Note: the PDK is modified. The flow below ran on ASAP7 with modified .lib files, in which the cells' delays, pin capacitances and power were randomly rescaled. The results are therefore not those of the original ASAP7. The other PDK files (.lef, .gds, wire RC) are unchanged.

**config.mk**
```make
export PLATFORM = asap7
export DESIGN_NAME = rv32im_regfile_mp
export DESIGN_NICKNAME = d
export VERILOG_FILES = /design/src/rtl/rv32im_regfile_mp.sv
export SDC_FILE = /design/constraint.sdc
export NUM_CORES = 1
export LEC_CHECK = 0
export ABC_AREA = 1
export BUFFER_PORTS_ARGS = -buffer_cell BUFx2_ASAP7_75t_R
export CAP_MARGIN = 20
export CORE_MARGIN = 1
export CORE_UTILIZATION = 42
export CORNER = TC
export CTS_CLUSTER_DIAMETER = 15
export DETAILED_ROUTE_END_ITERATION = 7
export PLACE_DENSITY_LB_ADDON = 0.15
export SYNTH_ARGS = -nofsm -noshare
export SYNTH_HDL_FRONTEND = slang
export SYNTH_SLANG_ARGS = --single-unit
export TC_NLDM_LIB_FILES = /design/modified/asap7sc7p5t_AO_RVT_TT_nldm_211120.lib /design/modified/asap7sc7p5t_INVBUF_RVT_TT_nldm_220122.lib /design/modified/asap7sc7p5t_OA_RVT_TT_nldm_211120.lib /design/modified/asap7sc7p5t_SIMPLE_RVT_TT_nldm_211120.lib /design/modified/asap7sc7p5t_SEQ_RVT_TT_nldm_220123.lib
```
**constraint.sdc**
```tcl
# times in ps, capacitances in fF
create_clock -name clk_i -period 830 [get_ports clk_i]
set_input_delay 0 -clock clk_i [delete_from_list [all_inputs] [get_ports clk_i]]
set_output_delay 0 -clock clk_i [all_outputs]
set_load 5 [all_outputs]
```
**src/rtl/rv32im_regfile_mp.sv**
```systemverilog
// rv32im_regfile_mp
//   Integer register file for the rv32im core with NUM_READ registered read
//   ports, one write port, an optional same-cycle write-through bypass and a
//   post-reset sweep that zeroes x1..x(2^REG_BITS-1).
//
// Ports
//   clk_i      rising-edge clock for all state
//   rst_ni     synchronous active-low reset
//   write_i    write strobe (ignored while busy_o)
//   rd_addr_i  write address; x0 writes are dropped
//   data_i     write data
//   read_i     per-port read enable; a cleared bit holds that port's output
//   rs_addr_i  packed read addresses, port p at [p*REG_BITS +: REG_BITS]
//   rs_o       packed read data, port p at [p*XLEN +: XLEN], 1-cycle latency
//   busy_o     high during reset and the clear sweep
//
// State  | meaning
// -------+-------------------------------------------------------------
// CLEAR  | sweeping zeros into x1..xN, one entry per edge; busy
// RUN    | normal operation (first edge after reset is still busy when
//        | the sweep is skipped)

module rv32im_regfile_mp #(
    parameter int XLEN           = 32,
    parameter int REG_BITS       = 5,
    parameter int NUM_READ       = 2,
    parameter int WRITE_THROUGH  = 1,
    parameter int CLEAR_ON_RESET = 1
) (
    input  logic                         clk_i,
    input  logic                         rst_ni,
    input  logic                         write_i,
    input  logic [REG_BITS-1:0]          rd_addr_i,
    input  logic [XLEN-1:0]              data_i,
    input  logic [NUM_READ-1:0]          read_i,
    input  logic [NUM_READ*REG_BITS-1:0] rs_addr_i,
    output logic [NUM_READ*XLEN-1:0]     rs_o,
    output logic                         busy_o
);

    localparam int                DEPTH = 1 << REG_BITS;
    localparam logic [REG_BITS-1:0] LAST_IDX = REG_BITS'(DEPTH - 1);

    typedef enum logic {
        ST_CLEAR = 1'b0,
        ST_RUN   = 1'b1
    } state_e;

    state_e                     state_q, state_d;
    logic [REG_BITS-1:0]        clr_cnt_q, clr_cnt_d;
    logic                       busy_q, busy_d;
    logic [NUM_READ*XLEN-1:0]   rs_q, rs_d;

    logic [XLEN-1:0]            mem_q [DEPTH];
    logic                       mem_we;
    logic [REG_BITS-1:0]        mem_waddr;
    logic [XLEN-1:0]            mem_wdata;

    logic [REG_BITS-1:0]        raddr;

    always_comb begin
        state_d   = state_q;
        clr_cnt_d = clr_cnt_q;
        busy_d    = busy_q;
        rs_d      = rs_q;
        mem_we    = 1'b0;
        mem_waddr = clr_cnt_q;
        mem_wdata = '0;
        raddr     = '0;

        case (state_q)
            ST_CLEAR: begin
                mem_we    = 1'b1;
                clr_cnt_d = clr_cnt_q + REG_BITS'(1);
                rs_d      = '0;
                if (clr_cnt_q == LAST_IDX) begin
                    state_d = ST_RUN;
                    busy_d  = 1'b0;
                end
            end
            ST_RUN: begin
                if (busy_q) begin
                    // Sweep skipped: the first edge out of reset only drops busy.
                    busy_d = 1'b0;
                end else begin
                    if (write_i && (rd_addr_i != '0)) begin
                        mem_we    = 1'b1;
                        mem_waddr = rd_addr_i;
                        mem_wdata = data_i;
                    end
                    for (int p = 0; p < NUM_READ; p++) begin
                        raddr = rs_addr_i[p*REG_BITS +: REG_BITS];
                        if (read_i[p]) begin
                            if (raddr == '0) begin
                                rs_d[p*XLEN +: XLEN] = '0;
                            end else if ((WRITE_THROUGH != 0) && write_i &&
                                         (rd_addr_i == raddr)) begin
                                rs_d[p*XLEN +: XLEN] = data_i;
                            end else begin
                                rs_d[p*XLEN +: XLEN] = mem_q[raddr];
                            end
                        end
                    end
                end
            end
            default: begin
                state_d = ST_CLEAR;
            end
        endcase
    end

    always_ff @(posedge clk_i) begin
        if (!rst_ni) begin
            state_q   <= (CLEAR_ON_RESET != 0) ? ST_CLEAR : ST_RUN;
            clr_cnt_q <= REG_BITS'(1);
            busy_q    <= 1'b1;
            rs_q      <= '0;
        end else begin
            state_q   <= state_d;
            clr_cnt_q <= clr_cnt_d;
            busy_q    <= busy_d;
            rs_q      <= rs_d;
        end
    end

    // Storage has no reset; the reset edge itself must not write it.
    always_ff @(posedge clk_i) begin
        if (rst_ni && mem_we) begin
            mem_q[mem_waddr] <= mem_wdata;
        end
    end

    assign rs_o   = rs_q;
    assign busy_o = busy_q;

endmodule

```
**asap7_excerpts/config.mk**
```make
# From asap7/config.mk (excerpt)
# A value set with ?= is a default, which the design's own settings replace.
export DONT_USE_CELLS          = *x1p*_ASAP7* *xp*_ASAP7*
export DONT_USE_CELLS          += SDF* ICG*
export MIN_ROUTING_LAYER       ?= M2
export MIN_CLK_ROUTING_LAYER   ?= M4
export MAX_ROUTING_LAYER       ?= M7
```
**asap7_excerpts/tech.lef**
```lef
# From asap7/lef/asap7_tech_1x_201209.lef (excerpt)
LAYER M2
  TYPE ROUTING ;
  DIRECTION HORIZONTAL ;
  WIDTH 0.018 ;
  PITCH 0.045 0.036 ;
END M2
LAYER M3
  TYPE ROUTING ;
  DIRECTION VERTICAL ;
  PITCH 0.036 ;
  WIDTH 0.018 ;
END M3
LAYER M4
  TYPE ROUTING ;
  DIRECTION HORIZONTAL ;
  PITCH 0.048 ;
  WIDTH 0.024 ;
END M4
LAYER M5
  TYPE ROUTING ;
  DIRECTION VERTICAL ;
  PITCH 0.048 ;
  WIDTH 0.024 ;
END M5
LAYER M6
  TYPE ROUTING ;
  DIRECTION HORIZONTAL ;
  PITCH 0.064 ;
  WIDTH 0.032 ;
END M6
LAYER M7
  TYPE ROUTING ;
  DIRECTION VERTICAL ;
  PITCH 0.064 ;
  WIDTH 0.032 ;
  TYPE ROUTING ;
  DIRECTION VERTICAL ;
END M7
# From asap7/lef/asap7sc7p5t_28_R_1x_220121a.lef (excerpt)
SITE asap7sc7p5t
  CLASS CORE ;
  SIZE 0.054 BY 0.270 ;
END asap7sc7p5t
```
**asap7_excerpts/setRC.tcl**
```tcl
# From asap7/setRC.tcl (excerpt)
# kohm/um and fF/um, for estimates until the routed wires are extracted.
set_layer_rc -layer M2 -resistance 4.62311E-02 -capacitance 1.84542E-01
set_layer_rc -layer M3 -resistance 3.63251E-02 -capacitance 1.53955E-01
set_layer_rc -layer M4 -resistance 2.03083E-02 -capacitance 1.89434E-01
set_layer_rc -layer M5 -resistance 1.93005E-02 -capacitance 1.71593E-01
set_layer_rc -layer M6 -resistance 1.18619E-02 -capacitance 1.76146E-01
set_layer_rc -layer M7 -resistance 1.25311E-02 -capacitance 1.47030E-01
set_wire_rc -signal -resistance 3.23151E-02 -capacitance 1.73323E-01
set_wire_rc -clock -resistance 5.13971E-02 -capacitance 1.44549E-01
```
**asap7_excerpts/modified/cells.lib**
```liberty
/* Modified .lib (not the original ASAP7 values) */
/* Excerpt of the modified library that the flow read. Cells: for some kinds of gate, the type with
   the most total area after synthesis of the first run. Some cells of the worst setup path after
   layout of the first run are included. Delay tables are given for some arcs of that path, cut to
   the rows and columns near its slews and loads. Where several tables fit an arc's edges, the
   slowest sets its delay; tables that set no delay on this path are left out. The other tables are
   samples, cut to their first index points. All files have the units and conditions of the first.
   Other cells, attributes and tables are omitted. */
/* /design/modified/asap7sc7p5t_AO_RVT_TT_nldm_211120.lib (modified) */
library (asap7sc7p5t_AO_RVT_TT_nldm_211120) {
  delay_model : table_lookup;
  capacitive_load_unit (1,ff);
  leakage_power_unit : "1pW";
  time_unit : "1ps";
  voltage_unit : "1V";
  nom_voltage : 0.7;
  lu_table_template (delay_template_7x7_x1) {
    variable_1 : input_net_transition;
    variable_2 : total_output_net_capacitance;
  }
  power_lut_template (power_template_7x7_x1) {
    variable_1 : input_transition_time;
    variable_2 : total_output_net_capacitance;
  }
  cell (AOI21x1_ASAP7_75t_R) {
    area : 0.11664;
    leakage_power () {
      value : 177.743;
    }
    pin (Y) {
      direction : output;
      function : "(!A1 * !B) + (!A2 * !B)";
      max_capacitance : 23.04;
      timing () {
        related_pin : "A1";
        timing_sense : negative_unate;
        timing_type : combinational;
        cell_rise (delay_template_7x7_x1) {
          index_1 ("5, 10");
          index_2 ("0.36, 0.72");
          values ( \
            "7.56607, 8.98102", \
            "8.72096, 10.1225" \
          );
        }
      }
      internal_power () {
        related_pin : "B";
        when : "(!A1 * !A2)";
        rise_power (power_template_7x7_x1) {
          index_1 ("5, 10");
          index_2 ("0.36, 0.72");
          values ( \
            "0.25112, 0.255028", \
            "0.245433, 0.250293" \
          );
        }
      }
    }
    pin (A1) {
      direction : input;
      capacitance : 0.912266;
    }
    pin (A2) {
      direction : input;
      capacitance : 0.789897;
    }
    pin (B) {
      direction : input;
      capacitance : 0.930183;
    }
  }
}
/* /design/modified/asap7sc7p5t_INVBUF_RVT_TT_nldm_220122.lib (modified) */
library (asap7sc7p5t_INVBUF_RVT_TT_nldm_211120) {
  lu_table_template (delay_template_7x7_x1) {
    variable_1 : input_net_transition;
    variable_2 : total_output_net_capacitance;
  }
  cell (BUFx16f_ASAP7_75t_R) {
    area : 0.32076;
    pin (Y) {
      direction : output;
      function : "A";
      max_capacitance : 737.28;
      timing () {
        related_pin : "A";
        timing_sense : positive_unate;
        timing_type : combinational;
        cell_rise (delay_template_7x7_x1) {
          index_1 ("10, 20, 40, 80");
          index_2 ("11.52, 23.04, 46.08");
          values ( \
            "18.6111, 21.9154, 28.0385", \
            "21.6614, 25.0333, 31.0369", \
            "26.7542, 30.1455, 36.1898", \
            "33.7483, 37.2847, 43.3886" \
          );
        }
      }
    }
    pin (A) {
      direction : input;
      capacitance : 1.70957;
    }
  }
  cell (BUFx2_ASAP7_75t_R) {
    area : 0.0729;
    leakage_power () {
      value : 212.825;
    }
    pin (Y) {
      direction : output;
      function : "A";
      max_capacitance : 92.16;
    }
    pin (A) {
      direction : input;
      capacitance : 0.390024;
    }
  }
  cell (INVx1_ASAP7_75t_R) {
    area : 0.04374;
    leakage_power () {
      value : 80.8309;
    }
    pin (Y) {
      direction : output;
      function : "!A";
      max_capacitance : 46.08;
    }
    pin (A) {
      direction : input;
      capacitance : 0.415352;
    }
  }
  cell (INVx2_ASAP7_75t_R) {
    area : 0.05832;
    pin (Y) {
      direction : output;
      function : "!A";
      max_capacitance : 92.16;
      timing () {
        related_pin : "A";
        timing_sense : negative_unate;
        timing_type : combinational;
        cell_rise (delay_template_7x7_x1) {
          index_1 ("5, 10, 20, 40");
          index_2 ("2.88, 5.76, 11.52, 23.04, 46.08, 92.16");
          values ( \
            "7.43764, 12.0117, 20.9811, 38.9585, 74.946, 146.822", \
            "8.83805, 13.3832, 22.4137, 40.3602, 76.292, 148.142", \
            "11.7072, 16.4166, 25.3692, 43.2711, 79.2307, 151.006", \
            "15.866, 21.9708, 31.2842, 49.1216, 84.9882, 157.061" \
          );
        }
      }
    }
    pin (A) {
      direction : input;
      capacitance : 0.799183;
    }
  }
}
/* /design/modified/asap7sc7p5t_OA_RVT_TT_nldm_211120.lib (modified) */
library (asap7sc7p5t_OA_RVT_TT_nldm_211120) {
  lu_table_template (delay_template_7x7_x1) {
    variable_1 : input_net_transition;
    variable_2 : total_output_net_capacitance;
  }
  power_lut_template (power_template_7x7_x1) {
    variable_1 : input_transition_time;
    variable_2 : total_output_net_capacitance;
  }
  cell (OAI21x1_ASAP7_75t_R) {
    area : 0.11664;
    leakage_power () {
      value : 141.486;
    }
    pin (Y) {
      direction : output;
      function : "(!A1 * !A2) + (!B)";
      max_capacitance : 46.08;
      timing () {
        related_pin : "B";
        timing_sense : negative_unate;
        timing_type : combinational;
        when : "(!A1 * A2)";
        cell_fall (delay_template_7x7_x1) {
          index_1 ("10, 20");
          index_2 ("1.44, 2.88, 5.76, 11.52");
          values ( \
            "10.3378, 14.0086, 21.2489, 35.4625", \
            "13.0555, 16.8545, 23.9821, 38.3537" \
          );
        }
      }
      internal_power () {
        related_pin : "B";
        when : "(!A1 * A2)";
        rise_power (power_template_7x7_x1) {
          index_1 ("5, 10");
          index_2 ("0.72, 1.44, 2.88");
          values ( \
            "0.241411, 0.244004, 0.248171", \
            "0.23438, 0.239075, 0.240782" \
          );
        }
      }
    }
    pin (A1) {
      direction : input;
      capacitance : 0.956664;
    }
    pin (A2) {
      direction : input;
      capacitance : 0.819147;
    }
    pin (B) {
      direction : input;
      capacitance : 1.07559;
    }
  }
}
/* /design/modified/asap7sc7p5t_SIMPLE_RVT_TT_nldm_211120.lib (modified) */
library (asap7sc7p5t_SIMPLE_RVT_TT_nldm_211120) {
  lu_table_template (delay_template_7x7_x1) {
    variable_1 : input_net_transition;
    variable_2 : total_output_net_capacitance;
  }
  cell (AND2x2_ASAP7_75t_R) {
    area : 0.08748;
    leakage_power () {
      value : 158.773;
    }
    pin (Y) {
      direction : output;
      function : "(A * B)";
      max_capacitance : 92.16;
      timing () {
        related_pin : "A";
        timing_sense : positive_unate;
        timing_type : combinational;
        cell_rise (delay_template_7x7_x1) {
          index_1 ("5, 10, 20");
          index_2 ("1.44, 2.88");
          values ( \
            "21.1913, 25.099", \
            "22.5123, 26.4082", \
            "25.0299, 28.9191" \
          );
        }
      }
    }
    pin (A) {
      direction : input;
      capacitance : 0.391494;
    }
    pin (B) {
      direction : input;
      capacitance : 0.426321;
    }
  }
  cell (NAND2x1_ASAP7_75t_R) {
    area : 0.08748;
    leakage_power () {
      value : 106.746;
    }
    pin (Y) {
      direction : output;
      function : "(!A) + (!B)";
      max_capacitance : 46.08;
      timing () {
        related_pin : "A";
        timing_sense : negative_unate;
        timing_type : combinational;
        cell_rise (delay_template_7x7_x1) {
          index_1 ("5, 10");
          index_2 ("0.72, 1.44, 2.88");
          values ( \
            "13.594, 17.4771, 25.0509", \
            "15.8412, 19.8517, 27.4002" \
          );
        }
      }
    }
    pin (A) {
      direction : input;
      capacitance : 0.841656;
    }
    pin (B) {
      direction : input;
      capacitance : 0.841781;
    }
  }
  cell (NOR2x1_ASAP7_75t_R) {
    area : 0.08748;
    leakage_power () {
      value : 128.839;
    }
    pin (Y) {
      direction : output;
      function : "(!A * !B)";
      max_capacitance : 46.08;
      timing () {
        related_pin : "B";
        timing_sense : negative_unate;
        timing_type : combinational;
        cell_fall (delay_template_7x7_x1) {
          index_1 ("80, 160, 320");
          index_2 ("0.72, 1.44");
          values ( \
            "24.6298, 31.6718", \
            "32.9097, 42.5187", \
            "44.3662, 57.4428" \
          );
        }
      }
    }
    pin (A) {
      direction : input;
      capacitance : 0.871183;
    }
    pin (B) {
      direction : input;
      capacitance : 0.884947;
    }
  }
  cell (OR2x2_ASAP7_75t_R) {
    area : 0.08748;
    leakage_power () {
      value : 154.692;
    }
    pin (Y) {
      direction : output;
      function : "(A) + (B)";
      max_capacitance : 92.16;
      timing () {
        related_pin : "A";
        timing_sense : positive_unate;
        timing_type : combinational;
        cell_rise (delay_template_7x7_x1) {
          index_1 ("40, 80, 160");
          index_2 ("5.76, 11.52");
          values ( \
            "29.1308, 37.7542", \
            "35.3364, 43.9838", \
            "44.0384, 52.6634" \
          );
        }
      }
    }
    pin (A) {
      direction : input;
      capacitance : 0.486448;
    }
    pin (B) {
      direction : input;
      capacitance : 0.499933;
    }
  }
  cell (XOR2x2_ASAP7_75t_R) {
    area : 0.16038;
    leakage_power () {
      value : 215.365;
    }
    pin (Y) {
      direction : output;
      function : "(A * !B) + (!A * B)";
      max_capacitance : 92.16;
      timing () {
        related_pin : "A";
        timing_sense : positive_unate;
        timing_type : combinational;
        when : "!B";
        cell_rise (delay_template_7x7_x1) {
          index_1 ("5, 10");
          index_2 ("1.44, 2.88, 5.76");
          values ( \
            "18.5898, 21.7426, 27.1459", \
            "19.5633, 22.7139, 28.1172" \
          );
        }
      }
    }
    pin (A) {
      direction : input;
      capacitance : 0.709044;
    }
    pin (B) {
      direction : input;
      capacitance : 0.748464;
    }
  }
}
/* /design/modified/asap7sc7p5t_SEQ_RVT_TT_nldm_220123.lib (modified) */
library (asap7sc7p5t_SEQ_RVT_TT_nldm_220123) {
  lu_table_template (delay_template_7x7) {
    variable_1 : input_net_transition;
    variable_2 : total_output_net_capacitance;
  }
  power_lut_template (passive_power_template_7x1) {
    variable_1 : input_transition_time;
  }
  cell (DFFHQNx1_ASAP7_75t_R) {
    area : 0.2916;
    leakage_power () {
      value : 317.037;
    }
    pin (QN) {
      direction : output;
      function : "IQN";
      max_capacitance : 46.08;
      timing () {
        related_pin : "CLK";
        timing_sense : non_unate;
        timing_type : rising_edge;
        cell_fall (delay_template_7x7) {
          index_1 ("10, 20");
          index_2 ("2.88, 5.76, 11.52");
          values ( \
            "70.3924, 84.8074, 108.734", \
            "74.187, 88.6056, 112.541" \
          );
        }
      }
    }
    pin (CLK) {
      direction : input;
      capacitance : 0.427262;
      internal_power () {
        when : "(!D * !QN)";
        fall_power (passive_power_template_7x1) {
          index_1 ("5, 10");
          values ( \
            "0.344302, 0.342243" \
          );
        }
      }
    }
    pin (D) {
      direction : input;
      capacitance : 0.50294;
    }
    ff (IQN,IQNN) {
      clocked_on : "CLK";
      next_state : "!D";
    }
  }
}
```
# results with the modified .lib
# The excerpt's cells in the synthesized netlist of the first run
# lib_cell count total_area_um2
set synth_cell_usage {}
lappend synth_cell_usage {OAI21x1 2770 323.093}
lappend synth_cell_usage {DFFHQNx1 1095 319.302}
lappend synth_cell_usage {AOI21x1 793 92.496}
lappend synth_cell_usage {NOR2x1 919 80.394}
lappend synth_cell_usage {BUFx2 784 57.154}
lappend synth_cell_usage {INVx1 1089 47.633}
lappend synth_cell_usage {NAND2x1 337 29.481}
lappend synth_cell_usage {AND2x2 240 20.995}
lappend synth_cell_usage {OR2x2 196 17.146}
lappend synth_cell_usage {XOR2x2 11 1.764}
lappend synth_cell_usage {INVx2 2 0.117}
lappend synth_cell_usage {{other types (16)} 954 95.251}
lappend synth_cell_usage {{all cells} 9190 1084.825}

# Slew, load and delay along the final worst setup path of the first run
# Loads are pin plus wire capacitance. Wire resistance can move a delay away from a plain table lookup.
dict set report layout_path_start {
  path_kind {register to register}
  launch_clock_arrival_ps 82.3
}
# lib_cell pins edges wire_delay_in_ps in_slew_ps load_cap_fF cell_delay_ps t_out_ps
set layout_arcs {}
lappend layout_arcs {DFFHQNx1 CLK->QN rise->fall 0.0 12.5 5.27 83.1 165.4}
lappend layout_arcs {OR3x1 C->Y fall->fall 0.4 60.4 0.99 28.8 194.5}
lappend layout_arcs {INVx2 A->Y fall->rise 0.1 10.8 3.90 10.5 205.2}
lappend layout_arcs {OAI21x1 B->Y rise->fall 0.3 15.8 4.41 19.3 224.8}
lappend layout_arcs {INVx2 A->Y fall->rise 0.3 29.3 43.05 69.9 295.0}
lappend layout_arcs {NOR2x1 B->Y rise->fall 6.8 167.2 0.95 36.5 338.3}
lappend layout_arcs {OAI21x1 A2->Y fall->rise 0.1 41.4 1.31 18.2 356.6}
lappend layout_arcs {OR2x2 B->Y rise->rise 0.1 20.8 48.08 71.4 428.0}
lappend layout_arcs {BUFx6f A->Y rise->rise 12.5 181.6 43.32 45.7 486.2}
lappend layout_arcs {OR2x2 A->Y rise->rise 39.7 137.3 8.60 45.2 571.2}
lappend layout_arcs {BUFx16f A->Y rise->rise 2.0 34.8 28.13 24.0 597.2}
lappend layout_arcs {BUFx16f A->Y rise->rise 24.0 79.5 19.98 32.0 653.2}
lappend layout_arcs {OAI21x1 A2->Y rise->fall 21.8 70.4 0.63 14.4 689.3}
dict set report layout_capture {
  t_arrival_ps 689.4
  required_time_ps 899.6
  path_slack_ps 210.2
}

# results with the modified .lib
==> impl_metrics.toml, run 1 <==
[grt]
grt_overflow = 0
grt_max_degree = 106
grt_pass1_vias = 72300
grt_util_m3 = 0.322
top_usage_layer = "M2"
grt_use_total = 0.147
grt_first_pass_wirelength_um = 49000
use_m2 = 0.336
m4_usage = 0.0274

[logic_synthesis]
yosysTopAreaCell = "OAI21x1"
avgSynthCellArea_um2 = 0.118
synth.ff_latch_count = 1095
synth_area_um2 = 1080
syn_nets = 9242
ys_seq_area_frac = 0.294
synth_cell_types = 27
synth_cells = 9190
synth_area_leaders = "OAI21x1 30%, DFFHQNx1 29%, AOI21x1 8.5%"
netlist.area_leader.share = 0.298
yosys_warnings = 1
ys_async_sr_fraction = 0
ys.flop_type = "DFFHQNx1"

[final_layout]
mostFrequentLayoutCells = "2,770 x OAI21x1, 1,095 x DFFHQNx1, 1,088 x INVx1"
final_common_cell = "OAI21x1"
drive_above_1_share = 0.149
antenna_cells = 0
final_nets = 8934
syn_to_final_growth_pct = 3.46
final_util = 0.438
finalNonFillerCells = 9511

[detailed_routing]
m4_length_um = 3140
avgViaCountPerCell = 8.85
drtIter0Drc = 1134
wl_m3_um = 18000
remaining_drc_errors = 0
wl_per_cell_um = 3.68
wirelength_um = 35000
firstDrtPassIters = 5
route.vias.total = 84100
ant_nets = 0
wl_m2_um = 13000

[floorplan]
start_util = 0.423
io_pins = 117
core_area_um2 = 2560
die-area_um2 = 2790
die_x_um = 52.8
die_y_um = 52.8
rows = 187

[worst_setup_path]
critPathMaxStageDelay_ps = 83
crit_type = "reg2reg"
path_buf_inv = 5
crit_path_max_fanout = 38
crit_family = "buffers and inverters"
crit_chain = "OR3x1, INVx2, OAI21x1, INVx2, NOR2x1, OAI21x1, OR2x2, BUFx6f, OR2x2, BUFx16f, BUFx16f, OAI21x1"
cpMostUsedCell = "OAI21x1"
startpoint_type = "flip-flop"
arrival_ps = 689
end_kind = "flip-flop"
slowest_stage = "DFFHQNx1"
r2r_slack_ps = 210
cp.required_ps = 900

[power]
p_total_mw = 2.78
power_density_nw_per_um2 = 2480
p_leak_nw = 1280
swShare = 0.345
peakVddDrop_mv = 1.39
comb_power_share = 0.185
p_sw_mw = 0.960
clockPowerShare = 0.470
pwr-share-seq = 0.345
cell_internal_pwr_mw = 1.82

[placed_design]
place_ws_ps = 232
place_congestion = 0.572
place_inst = 9108
portBuffers = 116
dp_hpwl_um = 18800

[worst_hold_path]
hold_path_class = "in2reg"

[sta]
worst_pin_slew_ps = 332
slew_headroom = -0.0375
finalSetupViolations = 0
fmax_mhz = 1610
worst_slack_ps = 210
slew_viol_final = 26
hold_violations = 0
min_period_ps = 620
fin_crit_sh = 0.747
clock_skew_ps = 9.85
rsz0062_at_grt = "false"
fin_setup_tns_ps = 0

[clock_network]
path_clk_slew_ps = 17
cts-root-buf = "BUFx16f"
clock_tree.htree_level_count = 3
cts.sink_count = 1095
clk_latency_ps = 84
cts_resized = 0
cts_tree = "done"
cts_buffers = 81
clk_path_buf_depth = 3

[run_status]
outcome = "finished, violations left"
violations = "max-slew violations"

[job]
cap_violations = 0
path summary, 6_finish.rpt:
check / from / endpoint / cells after the start
min: rst_ni / clr_cnt_q[3] / 7
max: state_q / mem_q[24][30] / 12
max reg2reg: state_q / mem_q[24][30] / 12
min reg2reg: mem_q[2][13] / mem_q[2][13] / 3
through the flow:
stage,hold WS [ps],instance area (um2)
finish,11.7,1120
global placement,21.2,1060
floorplan,-3.57,1080
CTS,0.0171,1120
global route,8.07,1120
detailed placement,21.4,1060
logic make-up (layout without fill, tap and decap cells):
kind of cell           Yosys count  in the layout  share of synthesized area
AO/OA/AOI/OAI                 4345           4345                      0.456
XOR/XNOR                        11             11                    0.00163
buffers and inverters         2014           1772                      0.108
flip-flops                    1095           1095                      0.294
AND/OR/NAND/NOR               1725           1725                      0.140
per-layer routing:
metal / share of wire / vias up
M1: - / 29500
M2: 0.37 / 49000
M3: 0.51 / 5189
M4: 0.090 / 478
M5: 0.026 / 0
M6: 0 / 0
M7: 0 / -
state kept, by name, summed over array words and instances (netlist names):
register   count
busy_o         1
clr_cnt_q      5
mem_q       1024
rs_o          64
state_q        1
Yosys cell counts, types with 2 or more instances:
library cell / number
AND2x2: 240
AND3x1: 7
AO21x1: 470
AOI211x1: 12
AOI21x1: 793
AOI22x1: 32
BUFx2: 784
BUFx3: 108
BUFx4: 22
BUFx4f: 2
BUFx5: 6
DFFHQNx1: 1095
INVx1: 1089
INVx2: 2
NAND2x1: 337
NOR2x1: 919
NOR2x2: 11
OA21x2: 186
OAI21x1: 2770
OAI22x1: 82
OR2x2: 196
OR3x1: 11
OR5x1: 2
XOR2x2: 11
power by group through the flow:
stage | combinational, mW | clock (mW) | sequential [mW]
finish | 0.514 | 1.31 | 0.961
global route | 0.531 | 1.36 | 0.960
CTS | 0.505 | 1.31 | 0.962
detailed placement | 0.496 | 0 | 0.987
global placement | 0.495 | 0 | 0.987
floorplan | 0.393 | 0 | 0.986
layout make-up:
| class | count | area (um2) |
|---|---|---|
| Clock buffer | 114 | 40.6 |
| Clock inverter | 35 | 4.46 |
| Fill cell | 12700 | 1440 |
| Inverter | 1091 | 48.1 |
| Multi-Input combinational cell | 6081 | 648 |
| Sequential cell | 1095 | 319 |
| Tap cell | 563 | 16.4 |
| Timing Repair Buffer | 532 | 45.6 |
what timing repair did:
item,in CTS,in global routing
hold buffers,250,0
endpoints found under the hold margin,655,0
setup buffers,0,0
tightest hold or removal path, stage by stage:
cell    delay, ps
BUFx2          13
BUFx2          15
BUFx2          15
BUFx2          15
BUFx2          15
BUFx2          20
AND3x1         19
(Power assumes the default switching activity.)
==> run 2: changes to the inputs <==
==> constraint.sdc (replaced) <==
# times in ps, capacitances in fF
create_clock -name clk_i -period 585 [get_ports clk_i]
set_input_delay 0 -clock clk_i [delete_from_list [all_inputs] [get_ports clk_i]]
set_output_delay 0 -clock clk_i [all_outputs]
set_load 5 [all_outputs]
# results with the modified .lib
==> run 2 against run 1 <==
The flow now finishes without violations. Sequential cell count did not move. Global-route usage grew 0.30 points. Fmax grew 22%. Worst hold slack improved by 7.1 ps. Combinational power increased by 42%. Sequential share of layout area is 0.23 points lower. Register-to-register slack got worse by 130 ps.
==> impl_metrics.toml, run 2 (synthesized netlist as in run 1, its figures left out) <==
[sta]
fin_setup_tns_ps = 0
worst_pin_slew_ps = 306
slew_viol_final = 0
finalSetupViolations = 0
min_period_ps = 507
worst_slack_ps = 77.8
hold_violations = 0
clock_skew_ps = 9.80
fmax_mhz = 1970
fin_crit_sh = 0.867
rsz0062_at_grt = "false"
slew_headroom = 0.0436

[final_layout]
syn_to_final_growth_pct = 4.30
mostFrequentLayoutCells = "2,770 x OAI21x1, 1,095 x DFFHQNx1, 1,093 x INVx1"
fillCellCount = 12900
final_common_cell = "OAI21x1"
antenna_cells = 0
largest_reg_flops = 1024
drive_above_1_share = 0.158
finalNonFillerCells = 9617
final_nets = 9045
top_register = "mem_q"

[detailed_routing]
firstDrtPassIters = 7
wl_per_cell_um = 3.73
ant_nets = 0
wl_m2_um = 13100
drtIter0Drc = 1095
route.vias.total = 85200
topRoutingLayerUsed = "M7"
remaining_drc_errors = 0
wl_m3_um = 18300
wirelength_um = 35800
m4_length_um = 3370
avgViaCountPerCell = 8.86

[clock_network]
cts.sink_count = 1095
clock_tree.htree_level_count = 3
cts-root-buf = "BUFx16f"
clk_path_buf_depth = 3
postCtsSetupBuffers = 0
cts_resized = 0
cts_buffers = 81
path_clk_slew_ps = 13
cts_tree = "done"
clk_latency_ps = 85

[worst_setup_path]
path_buf_inv = 3
crit_family = "simple AND/OR/NAND/NOR gates"
crit_chain = "OR3x1, INVx2, OAI21x1, INVx2, NOR2x1, OAI21x1, OR2x2, NOR2x2, BUFx3, NOR2x1"
end_kind = "flip-flop"
startpoint_type = "flip-flop"
arrival_ps = 564
slowest_stage = "NOR2x2"
crit_type = "reg2reg"
critPathMaxStageDelay_ps = 94
crit_path_max_fanout = 29
cp.required_ps = 642

[placed_design]
portBuffers = 116
place_inst = 9175
place_congestion = 0.585
dp_hpwl_um = 20300
place_ws_ps = 104

[floorplan]
die_x_um = 52.8
start_util = 0.423
die-area_um2 = 2790
core_area_um2 = 2560
rows = 187
die_y_um = 52.8
io_pins = 117

[grt]
grt_use_total = 0.150
grt_pass1_vias = 72800
grt_max_degree = 102
grt_first_pass_wirelength_um = 49800
grt_overflow = 0

[power]
p_total_mw = 3.94
power_density_nw_per_um2 = 3480
p_leak_nw = 1300
peakVddDrop_mv = 2.80

[worst_hold_path]
hold_path_class = "in2reg"

[job]
cap_violations = 0

[run_status]
outcome = "finished, final reports clean"
run 2: timing repair:
action	CTS	global route
hold buffers	298	0
endpoints found under the setup margin	0	0
endpoints found under the hold margin	556	0
run 2: final cells by class:
cell class,instances,area (um2),share of cell area
clock inverters,35,2.62,0.00232
repair buffers,643,56.1,0.0496
flip-flops and latches,1095,319,0.282
multi-input cells,6081,648,0.573
well taps,563,16.4,0.0145
clock buffers,109,41.1,0.0363
inverters,1091,48.1,0.0425
run 2: worst paths after layout:
path	cells past startpoint	start	slack [ps]	endpoint
setup / recovery	10	state_q	78	mem_q[0][31]
hold / removal	8	data_i[25]	19	rs_o[25]
setup reg to reg	10	state_q	78	mem_q[0][31]
hold reg to reg	3	mem_q[10][28]	61	mem_q[10][28]
run 2: stage by stage:
stage	cell area, um2	hold slack [ps]	utilization
2_1_floorplan	1080	-3.57	-
3_3_place_gp	1070	21.0	0.416
3_5_place_dp	1070	20.8	0.416
4_1_cts	1130	0.151	0.441
5_1_grt	1130	13.7	0.441
6_report	1130	18.8	0.441
run 2: worst min-delay path, stage by stage:
cell,delay (ps)
BUFx2,13
BUFx2,15
BUFx2,15
BUFx2,19
BUFx2,20
OA21x2,20
OAI21x1,8
AOI21x1,8
run 2: report_power, final:
part	total (mW)	internal (mW)	leakage [nW]	switching, mW
logic	0.732	0.212	865	0.519
clock network	1.85	1.02	108	0.822
registers	1.36	1.35	331	0.0101
total	3.94	2.59	1300	1.35
run 2: layer usage:
metal / global-route usage / vias to the layer above
M5: 0.0294 / 4
M1: - / 29700
M6: 0.0000663 / 4
M7: 0.000237 / -
M4: 0.0295 / 575
M3: 0.325 / 5591
M2: 0.342 / 49300
